<file path="config.mk">
export PLATFORM = ihp-sg13g2
export DESIGN_NAME = mem_loader
export DESIGN_NICKNAME = d
export VERILOG_FILES = /design/src/rtl/mem_loader_pkg.sv /design/src/rtl/mem_loader_assembler.sv /design/src/rtl/mem_loader.sv
export SDC_FILE = /design/constraint.sdc
export NUM_CORES = 1
export LEC_CHECK = 0
export BUFFER_PORTS_ARGS = -buffer_cell sg13g2_buf_2
export CAP_MARGIN = 5
export CELL_PAD_IN_SITES_DETAIL_PLACEMENT = 1
export CELL_PAD_IN_SITES_GLOBAL_PLACEMENT = 1
export CORE_MARGIN = 20
export CORE_UTILIZATION = 25
export CTS_CLUSTER_DIAMETER = 30
export DETAILED_ROUTE_END_ITERATION = 10
export PLACE_DENSITY = 0.5
export SETUP_SLACK_MARGIN = 0.5
export SYNTH_ARGS = -nofsm -noshare
export SYNTH_HDL_FRONTEND = slang
export SYNTH_SLANG_ARGS = --single-unit
</file>
<file path="constraint.sdc">
create_clock -name clk -period 3.3 [get_ports clk]
set_input_delay 0.495 -clock clk [delete_from_list [all_inputs] [get_ports clk]]
set_output_delay 0.495 -clock clk [all_outputs]
set_load 0.03 [all_outputs]
</file>
<file path="src/rtl/mem_loader_pkg.sv">
// ============================================================================
// Module  : mem_loader_pkg
// Purpose : Shared types and constants for the UART memory loader.
// Revision: 1.0 - initial release
// ============================================================================
`default_nettype none

package mem_loader_pkg;

  // Loader frame states
  typedef enum logic [2:0] {
    ST_IDLE    = 3'd0,
    ST_HDR_IDX = 3'd1,
    ST_HDR_CNT = 3'd2,
    ST_DATA    = 3'd3,
    ST_CSUM    = 3'd4,
    ST_ACK     = 3'd5
  } state_e;

  // Frame sync byte and response codes
  localparam logic [7:0] c_SYNC = 8'hA5;
  localparam logic [7:0] c_ACK  = 8'h06;
  localparam logic [7:0] c_NAK  = 8'h15;

  // Header count byte to dword count: 0 encodes 256, result limited to depth
  function automatic logic [8:0] clamp_count(input logic [7:0] raw, input int depth);
    logic [8:0] full;
    full = (raw == 8'd0) ? 9'd256 : {1'b0, raw};
    if (full > 9'(depth)) full = 9'(depth);
    return full;
  endfunction

endpackage

`default_nettype wire

</file>
<file path="src/rtl/mem_loader_assembler.sv">
// ============================================================================
// Module  : dword_assembler
// Purpose : Big-endian byte-to-doubleword shift register with byte counter.
//           word_o already includes the byte being presented, so the caller
//           can register the complete word on the same edge as the last byte.
// Revision: 1.0 - initial release
// ============================================================================
`default_nettype none

module dword_assembler #(
  parameter int N = 64
) (
  input  logic         clk,
  input  logic         reset,
  input  logic         clear_i,
  input  logic         valid_i,
  input  logic [7:0]   byte_i,
  output logic [N-1:0] word_o,
  output logic         complete_o
);

  localparam int BYTES = N / 8;
  localparam int BCW   = $clog2(BYTES);
  localparam logic [BCW-1:0] c_LAST = BCW'(BYTES - 1);

  // Only the first seven bytes need storage; the eighth is taken live.
  logic [N-9:0]   shift_q, shift_d;
  logic [BCW-1:0] bcnt_q, bcnt_d;

  // Next-state for the shift register and byte position
  always_comb begin
    shift_d = shift_q;
    bcnt_d  = bcnt_q;
    if (clear_i) begin
      shift_d = '0;
      bcnt_d  = '0;
    end else if (valid_i) begin
      shift_d = {shift_q[N-17:0], byte_i};
      bcnt_d  = (bcnt_q == c_LAST) ? '0 : bcnt_q + 1'b1;
    end
  end

  // State registers with synchronous active-low reset
  always_ff @(posedge clk) begin
    if (!reset) begin
      shift_q <= '0;
      bcnt_q  <= '0;
    end else begin
      shift_q <= shift_d;
      bcnt_q  <= bcnt_d;
    end
  end

  assign word_o     = {shift_q, byte_i};
  assign complete_o = valid_i && (bcnt_q == c_LAST);

endmodule

`default_nettype wire

</file>
<file path="src/rtl/mem_loader.sv">
// ============================================================================
// Module  : mem_loader
// Purpose : UART frame loader writing big-endian doublewords into the unified
//           memory, with XOR checksum, ACK/NAK reply and idle timeout.
// Revision: 1.0 - initial release
// ============================================================================
`default_nettype none

module mem_loader
  import mem_loader_pkg::*;
#(
  parameter int N       = 64,
  parameter int L       = 128,
  parameter int TIMEOUT = 100000
) (
  input  logic         clk,
  input  logic         reset,
  input  logic         rx_valid,
  input  logic [7:0]   rx_byte,
  input  logic         tx_ready,
  output logic         tx_valid,
  output logic [7:0]   tx_byte,
  output logic [1:0]   memwrite,
  output logic [N-1:0] dataadr,
  output logic [N-1:0] writedata,
  output logic         busy,
  output logic         done,
  output logic         err
);

  localparam int AW   = $clog2(L);
  localparam int TW   = $clog2(TIMEOUT + 1);
  localparam int PADW = N - AW - 3;
  localparam logic [TW-1:0] c_TMO_LAST = TW'(TIMEOUT - 1);

  state_e         state_q, state_d;
  logic [AW-1:0]  idx_q, idx_d;
  logic [8:0]     cnt_q, cnt_d;
  logic [7:0]     csum_q, csum_d;
  logic [TW-1:0]  tmo_q, tmo_d;
  logic [1:0]     memwrite_q, memwrite_d;
  logic [N-1:0]   dataadr_q, dataadr_d;
  logic [N-1:0]   writedata_q, writedata_d;
  logic           tx_valid_q, tx_valid_d;
  logic [7:0]     tx_byte_q, tx_byte_d;
  logic           busy_q, busy_d;
  logic           done_q, done_d;
  logic           err_q, err_d;
  logic           good_q, good_d;

  logic           asm_clear;
  logic           asm_valid;
  logic [N-1:0]   asm_word;
  logic           asm_complete;
  logic           in_frame;

  dword_assembler #(
    .N (N)
  ) u_asm (
    .clk        (clk),
    .reset      (reset),
    .clear_i    (asm_clear),
    .valid_i    (asm_valid),
    .byte_i     (rx_byte),
    .word_o     (asm_word),
    .complete_o (asm_complete)
  );

  // The idle timer only runs while a frame is being received, not in ACK.
  assign in_frame = (state_q == ST_HDR_IDX) || (state_q == ST_HDR_CNT) ||
                    (state_q == ST_DATA)    || (state_q == ST_CSUM);

  // Frame FSM: next state, checksum, write strobe and reply handshake
  always_comb begin
    state_d     = state_q;
    idx_d       = idx_q;
    cnt_d       = cnt_q;
    csum_d      = csum_q;
    tmo_d       = '0;
    memwrite_d  = 2'b00;
    dataadr_d   = dataadr_q;
    writedata_d = writedata_q;
    tx_valid_d  = tx_valid_q;
    tx_byte_d   = tx_byte_q;
    busy_d      = busy_q;
    done_d      = 1'b0;
    err_d       = err_q;
    good_d      = good_q;
    asm_clear   = 1'b0;
    asm_valid   = 1'b0;

    if (in_frame) begin
      tmo_d = rx_valid ? '0 : tmo_q + 1'b1;
    end

    case (state_q)
      ST_IDLE: begin
        if (rx_valid && (rx_byte == c_SYNC)) begin
          state_d = ST_HDR_IDX;
          busy_d  = 1'b1;
          err_d   = 1'b0;
        end
      end
      ST_HDR_IDX: begin
        if (rx_valid) begin
          idx_d   = rx_byte[AW-1:0];
          csum_d  = rx_byte;
          state_d = ST_HDR_CNT;
        end
      end
      ST_HDR_CNT: begin
        if (rx_valid) begin
          cnt_d     = clamp_count(rx_byte, L);
          csum_d    = csum_q ^ rx_byte;
          asm_clear = 1'b1;
          state_d   = ST_DATA;
        end
      end
      ST_DATA: begin
        if (rx_valid) begin
          asm_valid = 1'b1;
          csum_d    = csum_q ^ rx_byte;
          if (asm_complete) begin
            memwrite_d  = 2'b11;
            dataadr_d   = {{PADW{1'b0}}, idx_q, 3'b000};
            writedata_d = asm_word;
            idx_d       = idx_q + 1'b1;
            cnt_d       = cnt_q - 1'b1;
            if (cnt_q == 9'd1) state_d = ST_CSUM;
          end
        end
      end
      ST_CSUM: begin
        if (rx_valid) begin
          good_d     = (csum_q == rx_byte);
          tx_byte_d  = (csum_q == rx_byte) ? c_ACK : c_NAK;
          tx_valid_d = 1'b1;
          if (csum_q != rx_byte) err_d = 1'b1;
          state_d    = ST_ACK;
        end
      end
      ST_ACK: begin
        if (tx_ready) begin
          tx_valid_d = 1'b0;
          busy_d     = 1'b0;
          done_d     = good_q;
          state_d    = ST_IDLE;
        end
      end
      default: state_d = ST_IDLE;
    endcase

    // Abort a stalled frame; writes already issued are left in memory.
    if (in_frame && !rx_valid && (tmo_q == c_TMO_LAST)) begin
      state_d = ST_IDLE;
      err_d   = 1'b1;
      busy_d  = 1'b0;
      tmo_d   = '0;
    end
  end

  // State and output registers with synchronous active-low reset
  always_ff @(posedge clk) begin
    if (!reset) begin
      state_q     <= ST_IDLE;
      idx_q       <= '0;
      cnt_q       <= '0;
      csum_q      <= '0;
      tmo_q       <= '0;
      memwrite_q  <= 2'b00;
      dataadr_q   <= '0;
      writedata_q <= '0;
      tx_valid_q  <= 1'b0;
      tx_byte_q   <= 8'h00;
      busy_q      <= 1'b0;
      done_q      <= 1'b0;
      err_q       <= 1'b0;
      good_q      <= 1'b0;
    end else begin
      state_q     <= state_d;
      idx_q       <= idx_d;
      cnt_q       <= cnt_d;
      csum_q      <= csum_d;
      tmo_q       <= tmo_d;
      memwrite_q  <= memwrite_d;
      dataadr_q   <= dataadr_d;
      writedata_q <= writedata_d;
      tx_valid_q  <= tx_valid_d;
      tx_byte_q   <= tx_byte_d;
      busy_q      <= busy_d;
      done_q      <= done_d;
      err_q       <= err_d;
      good_q      <= good_d;
    end
  end

  assign memwrite  = memwrite_q;
  assign dataadr   = dataadr_q;
  assign writedata = writedata_q;
  assign tx_valid  = tx_valid_q;
  assign tx_byte   = tx_byte_q;
  assign busy      = busy_q;
  assign done      = done_q;
  assign err       = err_q;

endmodule

`default_nettype wire

</file>
==> results.toml, run 1 <==
[drt]
wl_per_cell_um = 25.8
metal2_length_um = 20000
drtAntennaViolNets = 0
drc = 0
finalWirelength_um = 34200
num_vias = 6712
wl_metal3_um = 14200
drt_iter0_markers = 176
first_pass_iters = 4
vias_per_cell = 5.07
dr_wl_metal4_um = 13

[logic_synthesis]
yosysUniqueCellTypes = 38
ys.flop_type = "dfrbpq_1"
syn_avg_cell_area_sq_um = 16.4
ys_seq_area_share_pct = 54.9
synth.most_common_cell = "nand2_1"
syn_inst = 991
synth_area_sq_um = 16200
ys_warn_count = 1
ys_top_cells_by_area = "dfrbpq_1, nand2_1, a21oi_1"
synth_top_area_share_pct = 54.9
synth_common_cells = "nand2_1, dfrbpq_1, a21oi_1"
synth.largest_area_cell = "dfrbpq_1"
synth_seq_cells = 182

[setup_path]
cp_slowest_cell = "nor3_2"
rr_startpoint = "u_asm.bcnt_q[0]$_SDFFE_PP0P_"
critPathLaunchType = "flip-flop"
critPathMostFrequentCell = "buf_1"
max_stage_delay_ps = 410
arrival_ps = 2170
path_class = "reg -> reg"
crit_family = "simple AND/OR/NAND/NOR gates"
crit_path_max_fanout = 8
ff2ff_path_depth = 8
rrSetupSlack_ps = 1380
cp.depth = 8
crit_chain = "nand3_1, nor3_2, buf_2, buf_1, buf_1, buf_1, nand2b_1, a21oi_1"
critPathRequiredTime_ps = 3560
crit_path_end_kind = "flip-flop"
cp_num_buf_inv = 4
reg2reg_to = "writedata[57]$_SDFFE_PN0P_"

[min_path]
hold_class = "reg -> reg"
hold_start = "busy$_SDFFE_PP0P_"
hold-path-cell-count = 2
hold_path_end = "busy$_SDFFE_PP0P_"

[cts]
cts_buffers = 49
clock_path_buffers = 3
ctsHoldBuffers = 0
cts-root-buf = "buf_8"
cts_setup_buffers = 0
clk_pin_slew_worst_paths_ps = 30
cts_sinks = 182
cts_resized = 0
cts_tree = "built"
clock_latency_ps = 380
cts_htree_levels = 5

[timing]
setup_viol = 0
worst_slew_pin_slew_ps = 404
fmax_ghz = 0.522
hold_violations = 0
rsz0062_at_grt = "false"
fin_tns_setup_ps = 0
min_period_ps = 1920
setup_ws_ps = 1380
drv_slew = 0
slew_headroom_pct = 83.9
fin_crit_sh_pct = 58.0
drv_fanout = 1
skew_ps = 6.67

[place]
post_dp_cell_area_sq_um = 18100
portBuffers = 92
hpwl_um = 26000
gp_congestion = 0.483
post-place-ws_ps = 1170

[global_route]
grt_max_degree = 17
grt_pass1_vias = 7530
grt_pass1_wl_um = 52500
antenna_found_initial = 0
overflow = 0
grtUsageTotal_pct = 5.24

[run]
maxCapViolations = 0

[finish]
area_growth_pct = 21.2
seqCellArea_sq_um = 8920
antenna_cells = 0
nNetsFinal = 1328
drive_gt1_share_pct = 12.2
n_fill_cell = 4600
utilization_pct = 31.0
multi_input_area_sq_um = 5970
fin_area_sq_um = 19700

[floorplan]
die_area_sq_um = 86900
start_util_pct = 25.6
rows = 66
die_y_um = 295
taps = 0
coreArea_sq_um = 63500
num_io_pins = 154
die_w_um = 295

[pwr]
finalPower_mw = 5.52
p_per_area_nw_per_um2 = 280
vdd_drop_max_mv = 7.70
p_leak_nw = 2710

[run_status]
outcome = "finished, violations left"
violations = "max-fanout violations"
cells in the final DEF (no fill, tap or decap), drive strengths merged, types with 7 or more instances in the layout:
master  count
tiehi     182
or2         8
nor2b      13
dfrbpq    182
buf       222
a21oi     148
a21o        8
xor2       25
nand2b     79
nor3       14
nor2       42
and2       16
o21ai      24
nor4        7
xnor2      11
nand3      13
nand2     220
inv        15
a22oi       9
tielo      61
worst max-delay path by stage:
stage / slack, ps / to / from
2_1_floorplan: 1960 / state_q[0]$_SDFFE_PP0P_ / rx_byte[1]
3_3_place_gp: 1150 / u_asm.shift_q[54]$_SDFFE_PP0P_ / rx_valid
3_5_place_dp: 1170 / u_asm.shift_q[55]$_SDFFE_PP0P_ / rx_valid
4_1_cts: 1350 / writedata[57]$_SDFFE_PN0P_ / u_asm.bcnt_q[0]$_SDFFE_PP0P_
5_1_grt: 1140 / writedata[51]$_SDFFE_PN0P_ / u_asm.bcnt_q[0]$_SDFFE_PP0P_
6_report: 1380 / writedata[57]$_SDFFE_PN0P_ / u_asm.bcnt_q[0]$_SDFFE_PP0P_
per-layer routing:
metal | GRT usage (%) | share of wire, % | vias to the layer above
Metal5 | 0 | 0 | -
Metal4 | 0 | 0.038 | 0
Metal3 | 8.16 | 41 | 6
Metal2 | 13.3 | 58 | 2972
Metal1 | - | - | 3734
stage by stage:
stage	hold WS [ps]	cells
floorplan	267	1232
global placement	288	1265
detailed placement	289	1265
CTS	299	1324
global route	309	1324
finish	295	1324
report_power, final:
group	total, mW	internal, mW	switching, mW
clock	2.19	1.45	0.738
sequential	3.05	3.03	0.0191
combinational	0.278	0.0757	0.203
flip-flops by register name, indices dropped and copies added, names as in the netlist:
name	cells
dataadr	7
cnt_q	9
csum_q	8
writedata	64
done	1
err	1
tx_valid	1
memwrite	1
idx_q	7
u_asm.bcnt_q	3
u_asm.shift_q	56
tx_byte	3
state_q	3
busy	1
tmo_q	17
layout make-up:
| class | instances | share of cell area (%) |
|---|---|---|
| clock inverters | 10 | 0.277 |
| repair buffers | 173 | 7.29 |
| clock buffers | 49 | 7.64 |
| inverters | 5 | 0.148 |
| tie cells | 243 | 8.96 |
| multi-input cells | 662 | 30.4 |
| flip-flops and latches | 182 | 45.3 |
tightest hold or removal path, stage by stage, from the launching register on:
cell      delay, ps
dfrbpq_1        180
a21oi_1          50
nor3_1           40
logic make-up (layout without fill, tap and decap cells):
kind of cell           count (synthesis)  after routing  share of synthesized area (%)
flip-flops                           182            182                           54.9
AND/OR/NAND/NOR                      436            436                           22.5
other                                  2            243                         0.0894
multiplexers                           1              1                          0.112
buffers and inverters                145            237                           8.20
AO/OA/AOI/OAI                        189            189                           10.9
XOR/XNOR                              36             36                           3.22
Note: power is estimated with default switching activity, not from simulation.
==> run 2: changes to the inputs <==
Settings changed: ABC_AREA set to 1, PLACE_DENSITY 0.5 to 0.52.
Clock period 3.3 ns to 1.75 ns, I/O delays scaled along.
==> run 2 against run 1 <==
Compared with the run above: the flow still finishes with violations (max-fanout violations); final cell count is 9.4% higher; sequential power is 95% higher; routed wire length rose by 7.4%; via count increased by 7.6%; clock-buffer cell count stayed put; cell area is 16% higher; combinational power rose to 4.7 times the previous value; register-to-register slack got worse by 1100 ps; die area is 4.7% lower; hold slack got worse by 200 ps; critical path type unchanged; largest cell class unchanged.
==> results.toml, run 2 <==
[logic_synthesis]
ys_warn_count = 1
synth_seq_cells = 182
synth_compound_area_share_pct = 16.6
synth_area_sq_um = 15400
synth_xor_area_share_pct = 1.04
yosysUniqueCellTypes = 31
synth_common_cells = "dfrbpq_1, a21oi_1, nand2_1"
ys.flop_type = "dfrbpq_1"
synth_comb_area_leader = "compound AO/OA/AOI/OAI gates"
ys_seq_area_share_pct = 58.0
ys_top_cells_by_area = "dfrbpq_1, a21oi_1, o21ai_1"
syn_inst = 968
synth_top_area_share_pct = 58.0
synthMuxAreaShare_pct = 0
synth.largest_area_cell = "dfrbpq_1"
syn_avg_cell_area_sq_um = 15.9
yosys.area_share.simple_pct = 14.5
synth.most_common_cell = "dfrbpq_1"

[min_path]
hold_class = "in -> reg"

[global_route]
grtUsageTotal_pct = 5.64
grt_max_degree = 17
grt_pass1_vias = 7774
metal3_usage_pct = 8.90
grtUsagemetal2_pct = 14.2
overflow = 0
use_metal4_pct = 0
grt_pass1_wl_um = 53500
antenna_found_initial = 0
top_usage_layer = "Metal2"

[floorplan]
coreArea_sq_um = 59900
rows = 64
num_io_pins = 154
start_util_pct = 25.6
die_w_um = 288
die_y_um = 288
die_area_sq_um = 82900
taps = 0

[drt]
vias_per_cell = 4.98
drt_iter0_markers = 222
first_pass_iters = 4
drtAntennaViolNets = 0
wl_per_cell_um = 25.4
finalWirelength_um = 36700
num_vias = 7221
drc = 0

[place]
portBuffers = 92
post-place-ws_ps = 123
gp_congestion = 0.478
post_dp_cell_area_sq_um = 17700
hpwl_um = 26900

[timing]
setup_viol = 0
drv_fanout = 1
fin_crit_sh_pct = 81.3
fin_tns_setup_ps = 0
hold_violations = 0
min_period_ps = 1420
rsz0062_at_grt = "true"
drv_slew = 0
skew_ps = 6.12
slew_headroom_pct = 89.4
worst_slew_pin_slew_ps = 267
setup_ws_ps = 328
fmax_ghz = 0.703
hold-worst-slack_ps = 99.3

[setup_path]
crit_path_max_fanout = 8
crit_path_end_kind = "flip-flop"
arrival_ps = 1680
rrSetupSlack_ps = 330
critPathLaunchType = "flip-flop"
critPathRequiredTime_ps = 2010
path_class = "reg -> reg"

[run]
maxCapViolations = 0

[run_status]
outcome = "finished, violations left"
violations = "max-fanout violations"

[cts]
cts_buffers = 49
ctsHoldBuffers = 0
clk_pin_slew_worst_paths_ps = 30
clock_path_buffers = 3
cts_sinks = 182
clock_latency_ps = 380
cts_tree = "built"
cts_htree_levels = 5
cts-root-buf = "buf_8"

[pwr]
p_per_area_nw_per_um2 = 498
p_leak_nw = 2350
finalPower_mw = 11.4
vdd_drop_max_mv = 18.5

[finish]
area_growth_pct = 49.1
n_fill_cell = 4216
final_cell_mix = "tiehi, dfrbpq_1, buf_2"
layout_commonest_cell = "tiehi"
antenna_cells = 0
largest_reg_flops = 64
seqCellArea_sq_um = 8930
multi_input_area_sq_um = 5490
nNetsFinal = 1453
drive_gt1_share_pct = 27.7
fin_area_sq_um = 22900
-- run 2: cell families after synthesis --
logic type / count (synthesis)
buffers and inverters: 225
and+or+nand+nor: 272
DFF: 182
AOI/OAI and AO/OA: 276
other: 2
xor gates and xnor gates: 11
-- run 2: final cells by class --
class | instances | area share [%]
Multi-Input combinational cell | 559 | 24.0
Inverter | 104 | 2.88
Clock inverter | 10 | 0.238
Clock buffer | 49 | 6.56
Tie cell | 243 | 7.70
Sequential cell | 182 | 39.0
Timing Repair Buffer | 302 | 19.7
-- run 2: path summary, 6_finish.rpt --
check / cells past startpoint / start / endpoint
max: 15 / state_q[1]$_SDFFE_PP0P_ / u_asm.shift_q[43]$_SDFFE_PP0P_
min reg2reg: 2 / u_asm.shift_q[48]$_SDFFE_PP0P_ / writedata[56]$_SDFFE_PN0P_
max reg2reg: 15 / state_q[1]$_SDFFE_PP0P_ / u_asm.shift_q[43]$_SDFFE_PP0P_
min: 3 / tx_ready / done$_SDFF_PN0_
-- run 2: through the flow --
stage	util (%)	cells
2_1_floorplan	-	1209
3_3_place_gp	29.6	1272
3_5_place_dp	29.6	1272
4_1_cts	34.1	1375
5_1_grt	38.2	1449
6_report	38.2	1449
-- run 2: timing repair --
item                       4_1_cts  5_1_grt
resized for setup              130      235
setup endpoints to repair      154      157
pin swaps                       28       71
setup buffers                   44       74
-- run 2: report_power, final --
group          total (mW)  internal (mW)  switching, mW
logic                1.32          0.537          0.783
clock network        4.13           2.73           1.40
registers            5.96           5.87         0.0901
-- run 2: worst max-delay path, stage by stage, from the launching register on --
cell and delay, ps:
dfrbpq_2 180, nor2b_2 120, buf_1 80, buf_1 60, buf_1 60, buf_1 60, buf_1 70, nand2_2 60
nor2_2 100, nor2_2 90, buf_2 120, buf_8 90, inv_16 40, buf_8 70, buf_16 70, a21oi_2 30
-- run 2: routing by layer --
layer | routed length, um | vias up
Metal5 | 0 | -
Metal2 | 21400 | 3188
Metal4 | 250 | 0
Metal1 | - | 4000
Metal3 | 15100 | 33
